This design was run with modified .lib files in place of the original ASAP7 PDK's. Gate delays, capacitances and power were changed (see the excerpt below), so these are not the results of the original ASAP7. The PDK's .lef, .gds and wire RC files are unchanged.

<file path="config.mk">
export PLATFORM = asap7
export DESIGN_NAME = fetch_queue
export DESIGN_NICKNAME = d
export VERILOG_FILES = /design/src/rtl/fetch_queue.sv
export SDC_FILE = /design/constraint.sdc
export NUM_CORES = 1
export LEC_CHECK = 0
export BUFFER_PORTS_ARGS = -buffer_cell BUFx3_ASAP7_75t_R
export CORE_ASPECT_RATIO = 1.5
export CORE_MARGIN = 1
export CORE_UTILIZATION = 50
export CORNER = WC
export CTS_BUF_LIST = BUFx8_ASAP7_75t_R
export CTS_CLUSTER_SIZE = 10
export DETAILED_ROUTE_END_ITERATION = 12
export PLACE_DENSITY = 0.72
export SETUP_SLACK_MARGIN = 40.0
export SKIP_CTS_REPAIR_TIMING = 1
export SYNTH_ARGS = -nofsm -noshare
export SYNTH_HDL_FRONTEND = slang
export SYNTH_SLANG_ARGS = --single-unit
export WC_NLDM_LIB_FILES = /design/modified/asap7sc7p5t_AO_RVT_SS_nldm_211120.lib /design/modified/asap7sc7p5t_INVBUF_RVT_SS_nldm_220122.lib /design/modified/asap7sc7p5t_OA_RVT_SS_nldm_211120.lib /design/modified/asap7sc7p5t_SIMPLE_RVT_SS_nldm_211120.lib /design/modified/asap7sc7p5t_SEQ_RVT_SS_nldm_220123.lib
</file>
<file path="constraint.sdc">
# times in ps, capacitances in fF
create_clock -name CLK -period 730 [get_ports CLK]
set_input_delay 73 -clock CLK [delete_from_list [all_inputs] [get_ports CLK]]
set_output_delay 73 -clock CLK [all_outputs]
set_load 0.5 [all_outputs]
</file>
<file path="src/rtl/fetch_queue.sv">
// -----------------------------------------------------------------------------
// fetch_queue
//   Instruction-fetch front end. It owns the fetch PC and issues in-order
//   requests to instruction memory. Returned words are buffered, each with its
//   PC, in a DEPTH-entry queue that decode drains over a valid/ready handshake.
//   A redirect flushes the queue and restarts fetch at RedirectPC. Responses
//   to requests that were in flight at the redirect are counted and discarded
//   as they arrive.
//
// Ports
//   CLK           in   1            clock, all state updates on posedge
//   Reset         in   1            synchronous reset, active low
//   Redirect      in   1            flush queue, restart fetch at RedirectPC
//   RedirectPC    in   XLEN         new fetch PC
//   ImemReqValid  out  1            fetch request valid
//   ImemReqReady  in   1            memory accepts the request
//   ImemReqAddr   out  XLEN         request address (the fetch PC register)
//   ImemRspValid  in   1            response word valid, returned in request order
//   ImemRspData   in   32           instruction word
//   DecValid      out  1            head entry holds an instruction
//   DecReady      in   1            decode accepts the head entry
//   DecInstr      out  32           head instruction
//   DecPC         out  XLEN         head PC
//   Count         out  clog2(D)+1   allocated entries (filled + awaiting response)
//
// Build option
//   FETCH_QUEUE_BYPASS_EN  when defined, a response destined for the head slot
//                          is presented to decode in the same cycle. Without it
//                          there is no combinational path from ImemRsp* to Dec*.
// -----------------------------------------------------------------------------
module fetch_queue #(
  parameter int              XLEN     = 32,
  parameter int              DEPTH    = 4,
  parameter logic [XLEN-1:0] RESET_PC = '0,
  parameter int              PC_STEP  = 4
) (
  input  logic                     CLK,
  input  logic                     Reset,
  input  logic                     Redirect,
  input  logic [XLEN-1:0]          RedirectPC,
  output logic                     ImemReqValid,
  input  logic                     ImemReqReady,
  output logic [XLEN-1:0]          ImemReqAddr,
  input  logic                     ImemRspValid,
  input  logic [31:0]              ImemRspData,
  output logic                     DecValid,
  input  logic                     DecReady,
  output logic [31:0]              DecInstr,
  output logic [XLEN-1:0]          DecPC,
  output logic [$clog2(DEPTH):0]   Count
);

  localparam int PW = $clog2(DEPTH);
  localparam int CW = PW + 1;
  localparam int DW = $clog2(2 * DEPTH) + 1;

  logic [XLEN-1:0]  pc;
  logic [PW-1:0]    head;
  logic [PW-1:0]    alloc;
  logic [PW-1:0]    fill;
  logic [CW-1:0]    count;
  // pend: requests of the current fetch stream still awaiting their word
  logic [CW-1:0]    pend;
  logic [DW-1:0]    drop_cnt;

  logic [XLEN-1:0]  slot_pc    [DEPTH];
  logic [31:0]      slot_instr [DEPTH];
  logic [DEPTH-1:0] slot_filled;

  logic issue;
  logic pop;
  logic rsp_fill;
  logic head_filled;
  logic bypass_pop;

  assign ImemReqValid = Reset & ~Redirect & (count < CW'(DEPTH));
  assign ImemReqAddr  = pc;
  assign issue        = ImemReqValid & ImemReqReady;

  // A response either retires a dropped request or fills the oldest unfilled slot.
  assign rsp_fill     = ImemRspValid & (drop_cnt == '0) & (pend != '0);
  assign head_filled  = slot_filled[head] & (count != '0);
  assign DecPC        = slot_pc[head];
  assign Count        = count;

`ifdef FETCH_QUEUE_BYPASS_EN
  logic bypass;

  // Head slot allocated but unfilled means it is the next one the response fills.
  assign bypass     = rsp_fill & (count != '0) & ~slot_filled[head] & (fill == head);
  assign DecValid   = Reset & (head_filled | bypass);
  assign DecInstr   = bypass ? ImemRspData : slot_instr[head];
  assign bypass_pop = bypass & DecReady;
`else
  assign DecValid   = Reset & head_filled;
  assign DecInstr   = slot_instr[head];
  assign bypass_pop = 1'b0;
`endif

  assign pop = DecValid & DecReady;

  always_ff @(posedge CLK) begin
    if (!Reset) begin
      pc          <= RESET_PC;
      head        <= '0;
      alloc       <= '0;
      fill        <= '0;
      count       <= '0;
      pend        <= '0;
      drop_cnt    <= '0;
      slot_filled <= '0;
    end else if (Redirect) begin
      pc          <= RedirectPC;
      head        <= '0;
      alloc       <= '0;
      fill        <= '0;
      count       <= '0;
      pend        <= '0;
      slot_filled <= '0;
      // Everything still in flight becomes garbage; a response arriving this
      // cycle already answers one of them.
      drop_cnt    <= drop_cnt + DW'(pend) - DW'(ImemRspValid);
    end else begin
      if (issue) begin
        pc                 <= pc + XLEN'(PC_STEP);
        alloc              <= alloc + PW'(1);
        slot_filled[alloc] <= 1'b0;
      end

      if (ImemRspValid && (drop_cnt != '0)) begin
        drop_cnt <= drop_cnt - DW'(1);
      end else if (rsp_fill) begin
        fill <= fill + PW'(1);
        // A bypassed word goes straight to decode and never occupies the slot.
        if (!bypass_pop) begin
          slot_filled[fill] <= 1'b1;
        end
      end

      if (pop) begin
        head <= head + PW'(1);
      end

      count <= count + CW'(issue) - CW'(pop);
      pend  <= pend + CW'(issue) - CW'(rsp_fill);
    end
  end

  // Slot payloads need no reset; validity lives in slot_filled and count.
  always_ff @(posedge CLK) begin
    if (Reset && !Redirect) begin
      if (issue) begin
        slot_pc[alloc] <= pc;
      end
      if (rsp_fill) begin
        slot_instr[fill] <= ImemRspData;
      end
    end
  end

  a_rsp_protocol: assert property (@(posedge CLK) disable iff (!Reset)
    !(ImemRspValid && (drop_cnt == '0) && (pend == '0)))
    else $error("fetch_queue: response with no outstanding request");

endmodule

</file>
<file path="asap7_excerpts/config.mk">
# Some lines of asap7/config.mk
# A value set with ?= is a default, which the design's own settings replace.
export DONT_USE_CELLS          = *x1p*_ASAP7* *xp*_ASAP7*
export DONT_USE_CELLS          += SDF* ICG*
export IO_PLACER_H             ?= M4
export IO_PLACER_V             ?= M5
export MIN_ROUTING_LAYER       ?= M2
export MIN_CLK_ROUTING_LAYER   ?= M4
export MAX_ROUTING_LAYER       ?= M7
</file>
<file path="asap7_excerpts/tech.lef">
# Some lines of asap7/lef/asap7_tech_1x_201209.lef
LAYER M2
  TYPE ROUTING ;
  DIRECTION HORIZONTAL ;
  WIDTH 0.018 ;
  PITCH 0.045 0.036 ;
END M2
LAYER M3
  TYPE ROUTING ;
  DIRECTION VERTICAL ;
  PITCH 0.036 ;
  WIDTH 0.018 ;
END M3
LAYER M4
  TYPE ROUTING ;
  DIRECTION HORIZONTAL ;
  PITCH 0.048 ;
  WIDTH 0.024 ;
END M4
LAYER M5
  TYPE ROUTING ;
  DIRECTION VERTICAL ;
  PITCH 0.048 ;
  WIDTH 0.024 ;
END M5
LAYER M6
  TYPE ROUTING ;
  DIRECTION HORIZONTAL ;
  PITCH 0.064 ;
  WIDTH 0.032 ;
END M6
LAYER M7
  TYPE ROUTING ;
  DIRECTION VERTICAL ;
  PITCH 0.064 ;
  WIDTH 0.032 ;
  TYPE ROUTING ;
  DIRECTION VERTICAL ;
END M7
# Some lines of asap7/lef/asap7sc7p5t_28_R_1x_220121a.lef
SITE asap7sc7p5t
  CLASS CORE ;
  SIZE 0.054 BY 0.270 ;
END asap7sc7p5t
</file>
<file path="asap7_excerpts/setRC.tcl">
# Some lines of asap7/setRC.tcl
# kohm/um and fF/um, for estimates until the routed wires are extracted.
set_layer_rc -layer M2 -resistance 4.62311E-02 -capacitance 1.84542E-01
set_layer_rc -layer M3 -resistance 3.63251E-02 -capacitance 1.53955E-01
set_layer_rc -layer M4 -resistance 2.03083E-02 -capacitance 1.89434E-01
set_layer_rc -layer M5 -resistance 1.93005E-02 -capacitance 1.71593E-01
set_layer_rc -layer M6 -resistance 1.18619E-02 -capacitance 1.76146E-01
set_layer_rc -layer M7 -resistance 1.25311E-02 -capacitance 1.47030E-01
set_wire_rc -signal -resistance 3.23151E-02 -capacitance 1.73323E-01
set_wire_rc -clock -resistance 5.13971E-02 -capacitance 1.44549E-01
</file>
<file path="asap7_excerpts/modified/cells.lib">
/* modified .lib (not the original values) */
/* An excerpt, not the whole library; the values are the modified ones that the flow read. It holds,
   for a selection of cell families, the type with the most total area after synthesis of the first
   run. Some cells of the worst setup path after layout of the first run are included. Some of that
   path's arcs have their delay table, with only the index points near the path's slews and loads.
   Of an arc's conditions, only those that set its delay on the path are kept. The other tables are
   samples, cut to their first index points. Units and nominal conditions, the same in each file,
   are given once. Everything else is left out. */
/* /design/modified/asap7sc7p5t_AO_RVT_SS_nldm_211120.lib (modified) */
library (asap7sc7p5t_AO_RVT_SS_nldm_211120) {
  delay_model : table_lookup;
  capacitive_load_unit (1,ff);
  leakage_power_unit : "1pW";
  time_unit : "1ps";
  voltage_unit : "1V";
  nom_voltage : 0.63;
  lu_table_template (delay_template_7x7_x1) {
    variable_1 : input_net_transition;
    variable_2 : total_output_net_capacitance;
  }
  cell (AO21x1_ASAP7_75t_R) {
    area : 0.08748;
    leakage_power () {
      value : 1260.5;
    }
    pin (Y) {
      direction : output;
      function : "(A1 * A2) + (B)";
      timing () {
        related_pin : "A2";
        timing_sense : positive_unate;
        timing_type : combinational;
        cell_fall (delay_template_7x7_x1) {
          index_1 ("5, 10, 20");
          index_2 ("0.72, 1.44");
          values ( \
            "22.0833, 25.6034", \
            "22.9563, 26.4873", \
            "25.1801, 28.7028" \
          );
        }
      }
      timing () {
        related_pin : "B";
        timing_sense : positive_unate;
        timing_type : combinational;
        when : "(!A1 * A2)";
        cell_fall (delay_template_7x7_x1) {
          index_1 ("20, 40, 80");
          index_2 ("0.72, 1.44");
          values ( \
            "26.8735, 30.441", \
            "30.4977, 34.067", \
            "35.7282, 39.5562" \
          );
        }
      }
    }
    pin (A1) {
      direction : input;
      capacitance : 0.488781;
      rise_capacitance : 0.488781;
      fall_capacitance : 0.481707;
    }
    pin (A2) {
      direction : input;
      capacitance : 0.501839;
      rise_capacitance : 0.501613;
      fall_capacitance : 0.501839;
    }
    pin (B) {
      direction : input;
      capacitance : 0.502684;
      rise_capacitance : 0.499074;
      fall_capacitance : 0.502684;
    }
  }
}
/* /design/modified/asap7sc7p5t_INVBUF_RVT_SS_nldm_220122.lib (modified) */
library (asap7sc7p5t_INVBUF_RVT_SS_nldm_211120) {
  lu_table_template (delay_template_7x7_x1) {
    variable_1 : input_net_transition;
    variable_2 : total_output_net_capacitance;
  }
  power_lut_template (power_template_7x7_x1) {
    variable_1 : input_transition_time;
    variable_2 : total_output_net_capacitance;
  }
  cell (BUFx2_ASAP7_75t_R) {
    area : 0.0729;
    leakage_power () {
      value : 1338.99;
    }
    pin (Y) {
      direction : output;
      function : "A";
      internal_power () {
        related_pin : "A";
        rise_power (power_template_7x7_x1) {
          index_1 ("5, 10, 20");
          index_2 ("1.44, 2.88");
          values ( \
            "0.239635, 0.250549", \
            "0.236322, 0.246871", \
            "0.229033, 0.237972" \
          );
        }
      }
    }
    pin (A) {
      direction : input;
      capacitance : 0.359615;
      rise_capacitance : 0.359615;
      fall_capacitance : 0.359526;
    }
  }
  cell (BUFx3_ASAP7_75t_R) {
    area : 0.08748;
    pin (Y) {
      direction : output;
      function : "A";
      timing () {
        related_pin : "A";
        timing_sense : positive_unate;
        timing_type : combinational;
        cell_fall (delay_template_7x7_x1) {
          index_1 ("10, 20");
          index_2 ("1.44, 2.88");
          values ( \
            "29.8682, 33.6949", \
            "33.9976, 37.8282" \
          );
        }
      }
    }
    pin (A) {
      direction : input;
      capacitance : 0.417272;
      rise_capacitance : 0.417236;
      fall_capacitance : 0.417272;
    }
  }
  cell (BUFx6f_ASAP7_75t_R) {
    area : 0.1458;
    pin (Y) {
      direction : output;
      function : "A";
      timing () {
        related_pin : "A";
        timing_sense : positive_unate;
        timing_type : combinational;
        cell_rise (delay_template_7x7_x1) {
          index_1 ("160, 320");
          index_2 ("11.52, 23.04, 46.08");
          values ( \
            "74.9888, 89.435, 117.648", \
            "96.0073, 110.63, 138.615" \
          );
        }
      }
    }
    pin (A) {
      direction : input;
      capacitance : 0.79466;
      rise_capacitance : 0.79466;
      fall_capacitance : 0.793794;
    }
  }
  cell (INVx1_ASAP7_75t_R) {
    area : 0.04374;
    leakage_power () {
      value : 410.152;
    }
    pin (Y) {
      direction : output;
      function : "!A";
      timing () {
        related_pin : "A";
        timing_sense : negative_unate;
        timing_type : combinational;
        cell_rise (delay_template_7x7_x1) {
          index_1 ("5, 10, 20");
          index_2 ("0.72, 1.44, 2.88");
          values ( \
            "8.54499, 12.576, 20.5357", \
            "10.0667, 14.1256, 22.0943", \
            "13.0806, 17.2248, 25.2114" \
          );
        }
      }
    }
    pin (A) {
      direction : input;
      capacitance : 0.4688;
      rise_capacitance : 0.4688;
      fall_capacitance : 0.468271;
    }
  }
}
/* /design/modified/asap7sc7p5t_OA_RVT_SS_nldm_211120.lib (modified) */
library (asap7sc7p5t_OA_RVT_SS_nldm_211120) {
  lu_table_template (delay_template_7x7_x1) {
    variable_1 : input_net_transition;
    variable_2 : total_output_net_capacitance;
  }
  cell (OA21x2_ASAP7_75t_R) {
    area : 0.10206;
    leakage_power () {
      value : 1871.76;
    }
    pin (Y) {
      direction : output;
      function : "(A1 * B) + (A2 * B)";
      timing () {
        related_pin : "A1";
        timing_sense : positive_unate;
        timing_type : combinational;
        cell_rise (delay_template_7x7_x1) {
          index_1 ("5, 10");
          index_2 ("1.44, 2.88, 5.76");
          values ( \
            "21.4401, 25.5596, 32.7499", \
            "22.5272, 26.6524, 33.845" \
          );
        }
      }
    }
    pin (A1) {
      direction : input;
      capacitance : 0.364234;
      rise_capacitance : 0.360915;
      fall_capacitance : 0.364234;
    }
    pin (A2) {
      direction : input;
      capacitance : 0.385476;
      rise_capacitance : 0.385476;
      fall_capacitance : 0.384923;
    }
    pin (B) {
      direction : input;
      capacitance : 0.377442;
      rise_capacitance : 0.377442;
      fall_capacitance : 0.373138;
    }
  }
}
/* /design/modified/asap7sc7p5t_SIMPLE_RVT_SS_nldm_211120.lib (modified) */
library (asap7sc7p5t_SIMPLE_RVT_SS_nldm_211120) {
  lu_table_template (delay_template_7x7_x1) {
    variable_1 : input_net_transition;
    variable_2 : total_output_net_capacitance;
  }
  power_lut_template (power_template_7x7_x1) {
    variable_1 : input_transition_time;
    variable_2 : total_output_net_capacitance;
  }
  cell (AND3x1_ASAP7_75t_R) {
    area : 0.08748;
    leakage_power () {
      value : 859.446;
    }
    pin (Y) {
      direction : output;
      function : "(A * B * C)";
      timing () {
        related_pin : "A";
        timing_sense : positive_unate;
        timing_type : combinational;
        cell_rise (delay_template_7x7_x1) {
          index_1 ("5, 10");
          index_2 ("0.72, 1.44");
          values ( \
            "39.8065, 47.0479", \
            "41.3091, 48.5078" \
          );
        }
      }
    }
    pin (A) {
      direction : input;
      capacitance : 0.378581;
      rise_capacitance : 0.377462;
      fall_capacitance : 0.378581;
    }
    pin (B) {
      direction : input;
      capacitance : 0.352682;
      rise_capacitance : 0.352682;
      fall_capacitance : 0.346369;
    }
    pin (C) {
      direction : input;
      capacitance : 0.352137;
      rise_capacitance : 0.352137;
      fall_capacitance : 0.344604;
    }
  }
  cell (FAx1_ASAP7_75t_R) {
    area : 0.20412;
    leakage_power () {
      value : 1638.22;
    }
    pin (CON) {
      direction : output;
      function : "(!A * !B) + (!A * !CI) + (!B * !CI)";
      timing () {
        related_pin : "A";
        timing_sense : negative_unate;
        timing_type : combinational;
        cell_rise (delay_template_7x7_x1) {
          index_1 ("5, 10");
          index_2 ("0.72, 1.44");
          values ( \
            "24.6705, 32.5628", \
            "26.1116, 34.0281" \
          );
        }
      }
    }
    pin (SN) {
      direction : output;
      function : "(A * B * !CI) + (A * !B * CI) + (!A * B * CI) + (!A * !B * !CI)";
    }
    pin (A) {
      direction : input;
      capacitance : 1.17699;
      rise_capacitance : 1.17699;
      fall_capacitance : 1.17468;
    }
    pin (B) {
      direction : input;
      capacitance : 1.28784;
      rise_capacitance : 1.28713;
      fall_capacitance : 1.28784;
    }
    pin (CI) {
      direction : input;
      capacitance : 0.97727;
      rise_capacitance : 0.97405;
      fall_capacitance : 0.97727;
    }
  }
  cell (NAND2x1_ASAP7_75t_R) {
    area : 0.08748;
    leakage_power () {
      value : 795.522;
    }
    pin (Y) {
      direction : output;
      function : "(!A) + (!B)";
      timing () {
        related_pin : "A";
        timing_sense : negative_unate;
        timing_type : combinational;
        cell_rise (delay_template_7x7_x1) {
          index_1 ("5, 10, 20");
          index_2 ("0.72, 1.44");
          values ( \
            "12.5298, 16.5029", \
            "13.9062, 17.9133", \
            "16.8674, 20.8503" \
          );
        }
      }
      internal_power () {
        related_pin : "B";
        rise_power (power_template_7x7_x1) {
          index_1 ("5, 10");
          index_2 ("0.72, 1.44, 2.88");
          values ( \
            "0.209026, 0.215564, 0.22032", \
            "0.200441, 0.208628, 0.214298" \
          );
        }
      }
    }
    pin (A) {
      direction : input;
      capacitance : 0.878654;
      rise_capacitance : 0.878654;
      fall_capacitance : 0.847799;
    }
    pin (B) {
      direction : input;
      capacitance : 0.878222;
      rise_capacitance : 0.878134;
      fall_capacitance : 0.878222;
    }
  }
  cell (NOR2x1_ASAP7_75t_R) {
    area : 0.08748;
    leakage_power () {
      value : 1041.45;
    }
    pin (Y) {
      direction : output;
      function : "(!A * !B)";
      timing () {
        related_pin : "B";
        timing_sense : negative_unate;
        timing_type : combinational;
        cell_fall (delay_template_7x7_x1) {
          index_1 ("80, 160");
          index_2 ("0.72, 1.44");
          values ( \
            "32.078, 40.5038", \
            "44.2045, 55.6975" \
          );
        }
      }
    }
    pin (A) {
      direction : input;
      capacitance : 0.742762;
      rise_capacitance : 0.721343;
      fall_capacitance : 0.742762;
    }
    pin (B) {
      direction : input;
      capacitance : 0.754967;
      rise_capacitance : 0.754967;
      fall_capacitance : 0.753605;
    }
  }
  cell (OR3x1_ASAP7_75t_R) {
    area : 0.08748;
    leakage_power () {
      value : 889.288;
    }
    pin (Y) {
      direction : output;
      function : "(A) + (B) + (C)";
      timing () {
        related_pin : "A";
        timing_sense : positive_unate;
        timing_type : combinational;
        cell_rise (delay_template_7x7_x1) {
          index_1 ("5, 10");
          index_2 ("0.72, 1.44, 2.88");
          values ( \
            "13.2831, 16.6481, 23.0963", \
            "14.4872, 17.8689, 24.3474" \
          );
        }
      }
    }
    pin (A) {
      direction : input;
      capacitance : 0.42836;
      rise_capacitance : 0.42836;
      fall_capacitance : 0.427782;
    }
    pin (B) {
      direction : input;
      capacitance : 0.398504;
      rise_capacitance : 0.393361;
      fall_capacitance : 0.398504;
    }
    pin (C) {
      direction : input;
      capacitance : 0.398911;
      rise_capacitance : 0.391942;
      fall_capacitance : 0.398911;
    }
  }
  cell (XNOR2x2_ASAP7_75t_R) {
    area : 0.16038;
    leakage_power () {
      value : 2525.57;
    }
    pin (Y) {
      direction : output;
      function : "(A * B) + (!A * !B)";
      timing () {
        related_pin : "A";
        timing_sense : positive_unate;
        timing_type : combinational;
        when : "B";
        cell_rise (delay_template_7x7_x1) {
          index_1 ("5, 10");
          index_2 ("1.44, 2.88, 5.76");
          values ( \
            "29.6478, 35.1193, 44.5732", \
            "30.8782, 36.3517, 45.8064" \
          );
        }
      }
    }
    pin (A) {
      direction : input;
      capacitance : 0.866103;
      rise_capacitance : 0.865322;
      fall_capacitance : 0.866103;
    }
    pin (B) {
      direction : input;
      capacitance : 0.824439;
      rise_capacitance : 0.824439;
      fall_capacitance : 0.742702;
    }
  }
}
/* /design/modified/asap7sc7p5t_SEQ_RVT_SS_nldm_220123.lib (modified) */
library (asap7sc7p5t_SEQ_RVT_SS_nldm_220123) {
  lu_table_template (delay_template_7x7) {
    variable_1 : input_net_transition;
    variable_2 : total_output_net_capacitance;
  }
  power_lut_template (passive_power_template_7x1) {
    variable_1 : input_transition_time;
  }
  cell (DFFHQNx1_ASAP7_75t_R) {
    area : 0.2916;
    leakage_power () {
      value : 2833.42;
    }
    pin (QN) {
      direction : output;
      function : "IQN";
    }
    pin (CLK) {
      direction : input;
      capacitance : 0.428772;
      rise_capacitance : 0.428704;
      fall_capacitance : 0.428772;
      internal_power () {
        when : "(!D * !QN)";
        fall_power (passive_power_template_7x1) {
          index_1 ("5, 10, 20");
          values ( \
            "0.577667, 0.574975, 0.569731" \
          );
        }
      }
    }
    pin (D) {
      direction : input;
      capacitance : 0.503737;
      rise_capacitance : 0.503737;
      fall_capacitance : 0.497911;
    }
    ff (IQN,IQNN) {
      clocked_on : "CLK";
      next_state : "!D";
    }
  }
  cell (DFFHQNx3_ASAP7_75t_R) {
    area : 0.32076;
    pin (QN) {
      direction : output;
      function : "IQN";
      timing () {
        related_pin : "CLK";
        timing_sense : non_unate;
        timing_type : rising_edge;
        cell_rise (delay_template_7x7) {
          index_1 ("20, 40");
          index_2 ("23.04, 46.08");
          values ( \
            "172.897, 229.637", \
            "180.313, 237.052" \
          );
        }
      }
    }
    pin (CLK) {
      direction : input;
      capacitance : 0.429575;
      rise_capacitance : 0.429575;
      fall_capacitance : 0.428979;
    }
    pin (D) {
      direction : input;
      capacitance : 0.504038;
      rise_capacitance : 0.504038;
      fall_capacitance : 0.498187;
    }
    ff (IQN,IQNN) {
      clocked_on : "CLK";
      next_state : "!D";
    }
  }
}
</file>
# results with the modified .lib
Cells and area after synthesis of the first run, for the excerpt's cell types
{"cell_type": "DFFHQNx1", "count": 310, "total_area_um2": 90.396}
{"cell_type": "BUFx2", "count": 374, "total_area_um2": 27.265}
{"cell_type": "NAND2x1", "count": 274, "total_area_um2": 23.970}
{"cell_type": "OA21x2", "count": 214, "total_area_um2": 21.841}
{"cell_type": "AO21x1", "count": 217, "total_area_um2": 18.983}
{"cell_type": "NOR2x1", "count": 145, "total_area_um2": 12.685}
{"cell_type": "INVx1", "count": 182, "total_area_um2": 7.961}
{"cell_type": "AND3x1", "count": 30, "total_area_um2": 2.624}
{"cell_type": "OR3x1", "count": 21, "total_area_um2": 1.837}
{"cell_type": "XNOR2x2", "count": 8, "total_area_um2": 1.283}
{"cell_type": "BUFx3", "count": 12, "total_area_um2": 1.050}
{"cell_type": "FAx1", "count": 4, "total_area_um2": 0.816}
{"cell_type": "BUFx6f", "count": 5, "total_area_um2": 0.729}
{"cell_type": "other types (18)", "count": 196, "total_area_um2": 22.905}
{"cell_type": "total", "count": 1992, "total_area_um2": 234.344}

Slew, load and delay along the final worst setup path of the first run
Extracted parasitics: loads include the wires, and delays are computed at the effective capacitance, not at the whole load.
{"block": "layout_launch", "kind": "reg-to-output", "launch_clk_at_ps": 131.7}
{"cell_type": "DFFHQNx3", "arc": "CLK->QN", "edge_in_out": "rise->rise", "input_wire_delay_ps": 0.0, "input_transition_ps": 21.4, "output_load_fF": 28.55, "arc_delay_ps": 183.8}
{"cell_type": "BUFx6f", "arc": "A->Y", "edge_in_out": "rise->rise", "input_wire_delay_ps": 6.2, "input_transition_ps": 187.4, "output_load_fF": 38.63, "arc_delay_ps": 103.5}
{"cell_type": "NOR2x1", "arc": "B->Y", "edge_in_out": "rise->fall", "input_wire_delay_ps": 19.5, "input_transition_ps": 137.1, "output_load_fF": 0.75, "arc_delay_ps": 41.2}
{"cell_type": "AO21x1", "arc": "B->Y", "edge_in_out": "fall->fall", "input_wire_delay_ps": 0.1, "input_transition_ps": 41.4, "output_load_fF": 0.63, "arc_delay_ps": 30.2}
{"cell_type": "AO21x1", "arc": "A2->Y", "edge_in_out": "fall->fall", "input_wire_delay_ps": 0.0, "input_transition_ps": 13.1, "output_load_fF": 0.60, "arc_delay_ps": 23.0}
{"cell_type": "BUFx3", "arc": "A->Y", "edge_in_out": "fall->fall", "input_wire_delay_ps": 0.1, "input_transition_ps": 13.3, "output_load_fF": 0.70, "arc_delay_ps": 29.3}
{"block": "layout_capture", "t_arrival_ps": 568.6, "required_ps": 657.0, "setup_slack_ps": 88.4}

# results with the modified .lib
==> results of run 1 <==
worst min path at each step:
stage / slack (ps) / end / start
after detailed placement: 89 / slot_pc[3][5] / slot_pc[3][5]
after global placement: 90 / slot_pc[3][4] / slot_pc[3][4]
final: 6 / drop_cnt[3] / ImemRspValid
after floorplan: 78 / slot_instr[0][10] / ImemRspData[10]
after CTS: -35 / slot_instr[3][26] / ImemRspData[26]
after global routing: 1 / ImemReqAddr[15] / RedirectPC[15]
state kept, by name, indices dropped and copies added (netlist names), named ones only:
name         count
slot_filled      4
fill             2
head             2
ImemReqAddr     32
drop_cnt         4
slot_pc        128
Count            3
slot_instr     128
pend             3
alloc            2
layer usage:
layer  GRT usage  vias up
M1             -     6121
M2         0.203     8147
M3         0.198      700
M4        0.0299      111
M5        0.0218        0
M6             0        0
M7             0        -
logic make-up after synthesis:
group	Yosys count	share of synthesized area
compound gates	552	0.235
flops	310	0.386
xor+xnor	13	0.00890
buf+inv	577	0.162
fa+ha+maj	5	0.00404
simple gates	535	0.204
synthesized netlist by cell type (all sizes together), types with 20 or more instances:
cell,n
OA211,75
NOR2,145
AO32,20
INV,182
AND3,30
BUF,395
AO21,217
OR3,21
DFFHQN,310
OA21,214
NAND2,274
layout make-up:
class                           count  share of cell area
Multi-Input combinational cell   1105               0.432
Sequential cell                   310               0.369
Timing Repair Buffer              289               0.102
Clock buffer                       48              0.0342
Inverter                          182              0.0325
Tap cell                          194              0.0231
Clock inverter                     37             0.00796
power groups by stage:
stage / combinational (mW) / clock, mW / sequential (mW)
after floorplan: 0.178 / 0 / 0.606
after global placement: 0.210 / 0 / 0.614
after detailed placement: 0.212 / 0 / 0.614
after CTS: 0.213 / 0.457 / 0.598
after global routing: 0.232 / 0.471 / 0.599
final: 0.222 / 0.453 / 0.598
critical path: cells and delay by family, from the launching register on:
| kind | cells | cell delay [ps] |
|---|---|---|
| AO/OA/AOI/OAI | 2 | 53 |
| buffers and inverters | 2 | 133 |
| flip-flops | 1 | 184 |
| AND/OR/NAND/NOR | 1 | 41 |
stage by stage:
step / instance area, µm² / util
2_1_floorplan: 234 / -
3_3_place_gp: 228 / 0.494
3_5_place_dp: 228 / 0.494
4_1_cts: 238 / 0.516
5_1_grt: 245 / 0.532
6_report: 245 / 0.532
==> out/summary.txt, run 1 <==
Outcome - complete, no violations
Full die area - 561 µm²
Asr flop ratio synth - 0
Clk sink count - 310
CTS clk-pin slew, worst paths - 23 ps
Hold Path Depth - 4
Main synth FF type - DFFHQNx1
Critical-path top delay cell - DFFHQNx3
Diodes inserted - 0
Yosys cell types - 31
Num ports - 171
Leakage Power - 2600 nW
Placed Instances - 1981
Min cycle time layout - 642 ps
Post-Synthesis Cells - 1992
Post-Layout Cell Count - 2165
Number of CTS-inserted buffers - 48
RSZ-0062 raised after global routing - no
Area growth syn-to-layout - 4.69%
DR WL M3 - 2.23 mm
Reg power frac - 0.470
Critical Path End - DecInstr[5]
# fillers - 2300
Setup crit end kind - output port
Area of the multi-input gates - 106 µm²
Share of cells above drive strength 1 - 0.346
Core area - 461 µm²
Average cell area after synthesis - 0.118 µm²
Power Total - 1.27 mW
Post-Place Worst Slack - 158 ps
Reg-to-reg endpoint - slot_instr[3][26]
Slew @ Worst Pin - 257 ps
Final WL - 4.46 mm
Vert. Die Dim - 28.5 µm
Hold crit path type - in -> reg
Drt wl/cell - 2.06 µm
Fraction of power spent switching nets - 0.170
DRT antenna net count - 0
Syn nets - 2066
DRC Markers - 0
Routed vias - 15100
Worst setup margin - 88.4 ps
Path depth of the worst reg2reg path - 6
R2r setup slk - 152 ps
YS warnings - 1
CTS tree - built
Post-route M2 wirelength - 1.69 mm
M4 WL post-DR - 421 µm
Startpoint Class - flop
Max Freq - 1560 MHz
Largest net degree at the start of global routing - 66
Reg2reg start - drop_cnt[0]
Pwr Density - 5190 nW/µm²
Total negative slack - 0 ps
DR iter-0 viols - 319
Post-synth top area share - 0.386
Detailed Place HPWL - 2.85 mm
Vias in the first global route - 13800
Final hold vios - 0
Gate power share - 0.174
CTS root buf - BUFx8
Port-buffer cells - 170
Seq cells post-synth - 310
Max-slew violation total from the final report - 0
Storage cell area - 90.5 µm²
Critical-path cell list - BUFx6f, NOR2x1, AO21x1, AO21x1, BUFx3
GRT Overall Usage - 0.0933
Crit path DAT - 569 ps
Most frequent cells in the layout - DFFHQNx1 (308), NAND2x1 (274), AO21x1 (217)
Sw Pwr - 0.216 mW
Hold slack - 6.18 ps
Leading cell type in the layout, fill and taps excluded - DFFHQNx1
Slew headroom - 0.197
CTS max path bufs - 3
DR vias/cell - 6.96
Post-synthesis sequential area ratio - 0.386
Area leader, netlist - DFFHQNx1
First-pass GRT wire length - 6.92 mm
# H-tree levels - 2
Clock power frac - 0.356
Max FO, Critical Path - 53
Placer Congestion - 0.532
Top cell by count, worst path - AO21x1
Max layer used - M5
Fin crit share - 0.879
Max Cap Violations - 0
DRT Pass-1 Iters - 4
Max incr delay on CP - 184 ps
Die Width - 19.7 µm
Synthesized area - 234 µm²
Critical Path RT - 657 ps
Largest cells by area after synthesis - DFFHQNx1 (39%), BUFx2 (12%), NAND2x1 (10%), OA21x2 (9.3%), AO21x1 (8.1%)
Cell-internal power - 1.05 mW
Worst VDD drop - 1680 µV
Final global-route overflow total - 0
Post-layout nets - 2010
Final Setup Violations - 0
Starting Density - 0.508
Fin Clk Skew - 10.9 ps
Clock Latency Late Sink - 133 ps
Cell Rows - 97
Kind of critical path - reg -> out
Power figures use the tool's default switching activity.
==> run 2, diff against run 1 <==
PLACE_DENSITY = 0.8   (was 0.72)
TNS_END_PERCENT = 50   (was default)
# results with the modified .lib
==> run 2 against run 1 <==
Total power decreased by 1.4%. Final area hardly changed. Global-route usage is 0.11 points lower. Clock skew increased by 0.69 ps. Worst hold slack better by 0.11 ps. Fmax increased by 6.1%. Sequential power hardly changed. Register-to-register slack improved by 7 ps. First-iteration DRC count is 15% lower. Clock power down 4%.
==> out/summary.txt, run 2 (same netlist as run 1, synthesis figures left out) <==
Fin Clk Skew - 11.6 ps
Total negative slack - 0 ps
Startpoint Class - flop
# H-tree levels - 2
Critical Path RT - 657 ps
Drt wl/cell - 2.06 µm
DR vias/cell - 7.08
Placer Congestion - 0.568
Diodes inserted - 0
Hold slack - 6.29 ps
Final WL - 4.47 mm
Hold crit path type - in -> reg
Routed vias - 15300
GRT Overall Usage - 0.0922
Max-slew violation total from the final report - 0
CTS tree - built
Max Freq - 1650 MHz
Crit path DAT - 532 ps
Slew headroom - 0.184
Die Width - 19.7 µm
Clk sink count - 310
Final hold vios - 0
Placed Instances - 1984
Vert. Die Dim - 28.5 µm
Worst VDD drop - 1390 µV
Outcome - complete, no violations
Most frequent cells in the layout - DFFHQNx1 (308), NAND2x1 (274), AO21x1 (217)
Max Cap Violations - 0
R2r setup slk - 158 ps
Largest net degree at the start of global routing - 86
Max FO, Critical Path - 85
DRT Pass-1 Iters - 5
Core area - 461 µm²
Slew @ Worst Pin - 261 ps
Pwr Density - 5110 nW/µm²
Post-layout nets - 2013
Final global-route overflow total - 0
Reg-to-reg endpoint - slot_instr[0][27]
Path depth of the worst reg2reg path - 6
Port-buffer cells - 170
Critical Path End - DecInstr[27]
DRT antenna net count - 0
Min cycle time layout - 605 ps
Leading cell type in the layout, fill and taps excluded - DFFHQNx1
Vias in the first global route - 13900
Kind of critical path - reg -> out
RSZ-0062 raised after global routing - no
Share of cells above drive strength 1 - 0.348
CTS root buf - BUFx8
Cell Rows - 97
Reg2reg start - drop_cnt[0]
Starting Density - 0.508
First-pass GRT wire length - 6.85 mm
Num ports - 171
Area growth syn-to-layout - 4.77%
DRC Markers - 0
Full die area - 561 µm²
Fin crit share - 0.828
Power Total - 1.25 mW
Detailed Place HPWL - 2.90 mm
Final Setup Violations - 0
Setup crit end kind - output port
Fin util - 0.533
CTS max path bufs - 3
Number of CTS-inserted buffers - 46
DR iter-0 viols - 272
CTS clk-pin slew, worst paths - 21 ps
Clock Latency Late Sink - 133 ps
Leakage Power - 2610 nW
Post-Layout Cell Count - 2163
## run 2: worst min path at each step
stage,start,to,cells past startpoint
4_1_cts,ImemRspData[26],slot_instr[3][26],2
3_5_place_dp,slot_pc[3][15],slot_pc[3][15],2
3_3_place_gp,slot_pc[3][2],slot_pc[3][2],2
2_1_floorplan,ImemRspData[10],slot_instr[0][10],1
6_report,Reset,ImemReqAddr[22],2
5_1_grt,ImemReqReady,ImemReqAddr[7],4
## run 2: routing by layer
| layer | track usage | routed length, µm |
|---|---|---|
| M4 | 0.0347 | 503 |
| M7 | 0 | 0 |
| M6 | 0 | 0 |
| M2 | 0.194 | 1580 |
| M3 | 0.199 | 2270 |
| M5 | 0.0193 | 109 |
## run 2: worst max-delay path, cell delays in order (launching register included)
cell      delay, ps
DFFHQNx3        113
BUFx6f           88
NOR2x1           53
AO21x1           32
AO21x1           26
BUFx3            31
## run 2: through the flow
step / setup WS (ps) / cell area (µm²)
global route: 111 / 246
CTS: 143 / 238
global placement: 172 / 228
finish: 125 / 246
detailed placement: 166 / 228
floorplan: 181 / 234
## run 2: report_power, final
group	total [mW]	switching (mW)	internal, mW
clock network	0.434	0.133	0.300
logic	0.222	0.0562	0.165
registers	0.598	0.0222	0.575
total	1.25	0.212	1.04
## run 2: cell type report
cell class	count	area, µm²
fill	2177	216
multi-input combinational	1105	106
sequential	310	90.5
timing repair buffer	294	25.6
clock buffer	46	8.05
inverter	182	7.98
tap	194	5.66
clock inverter	32	1.91
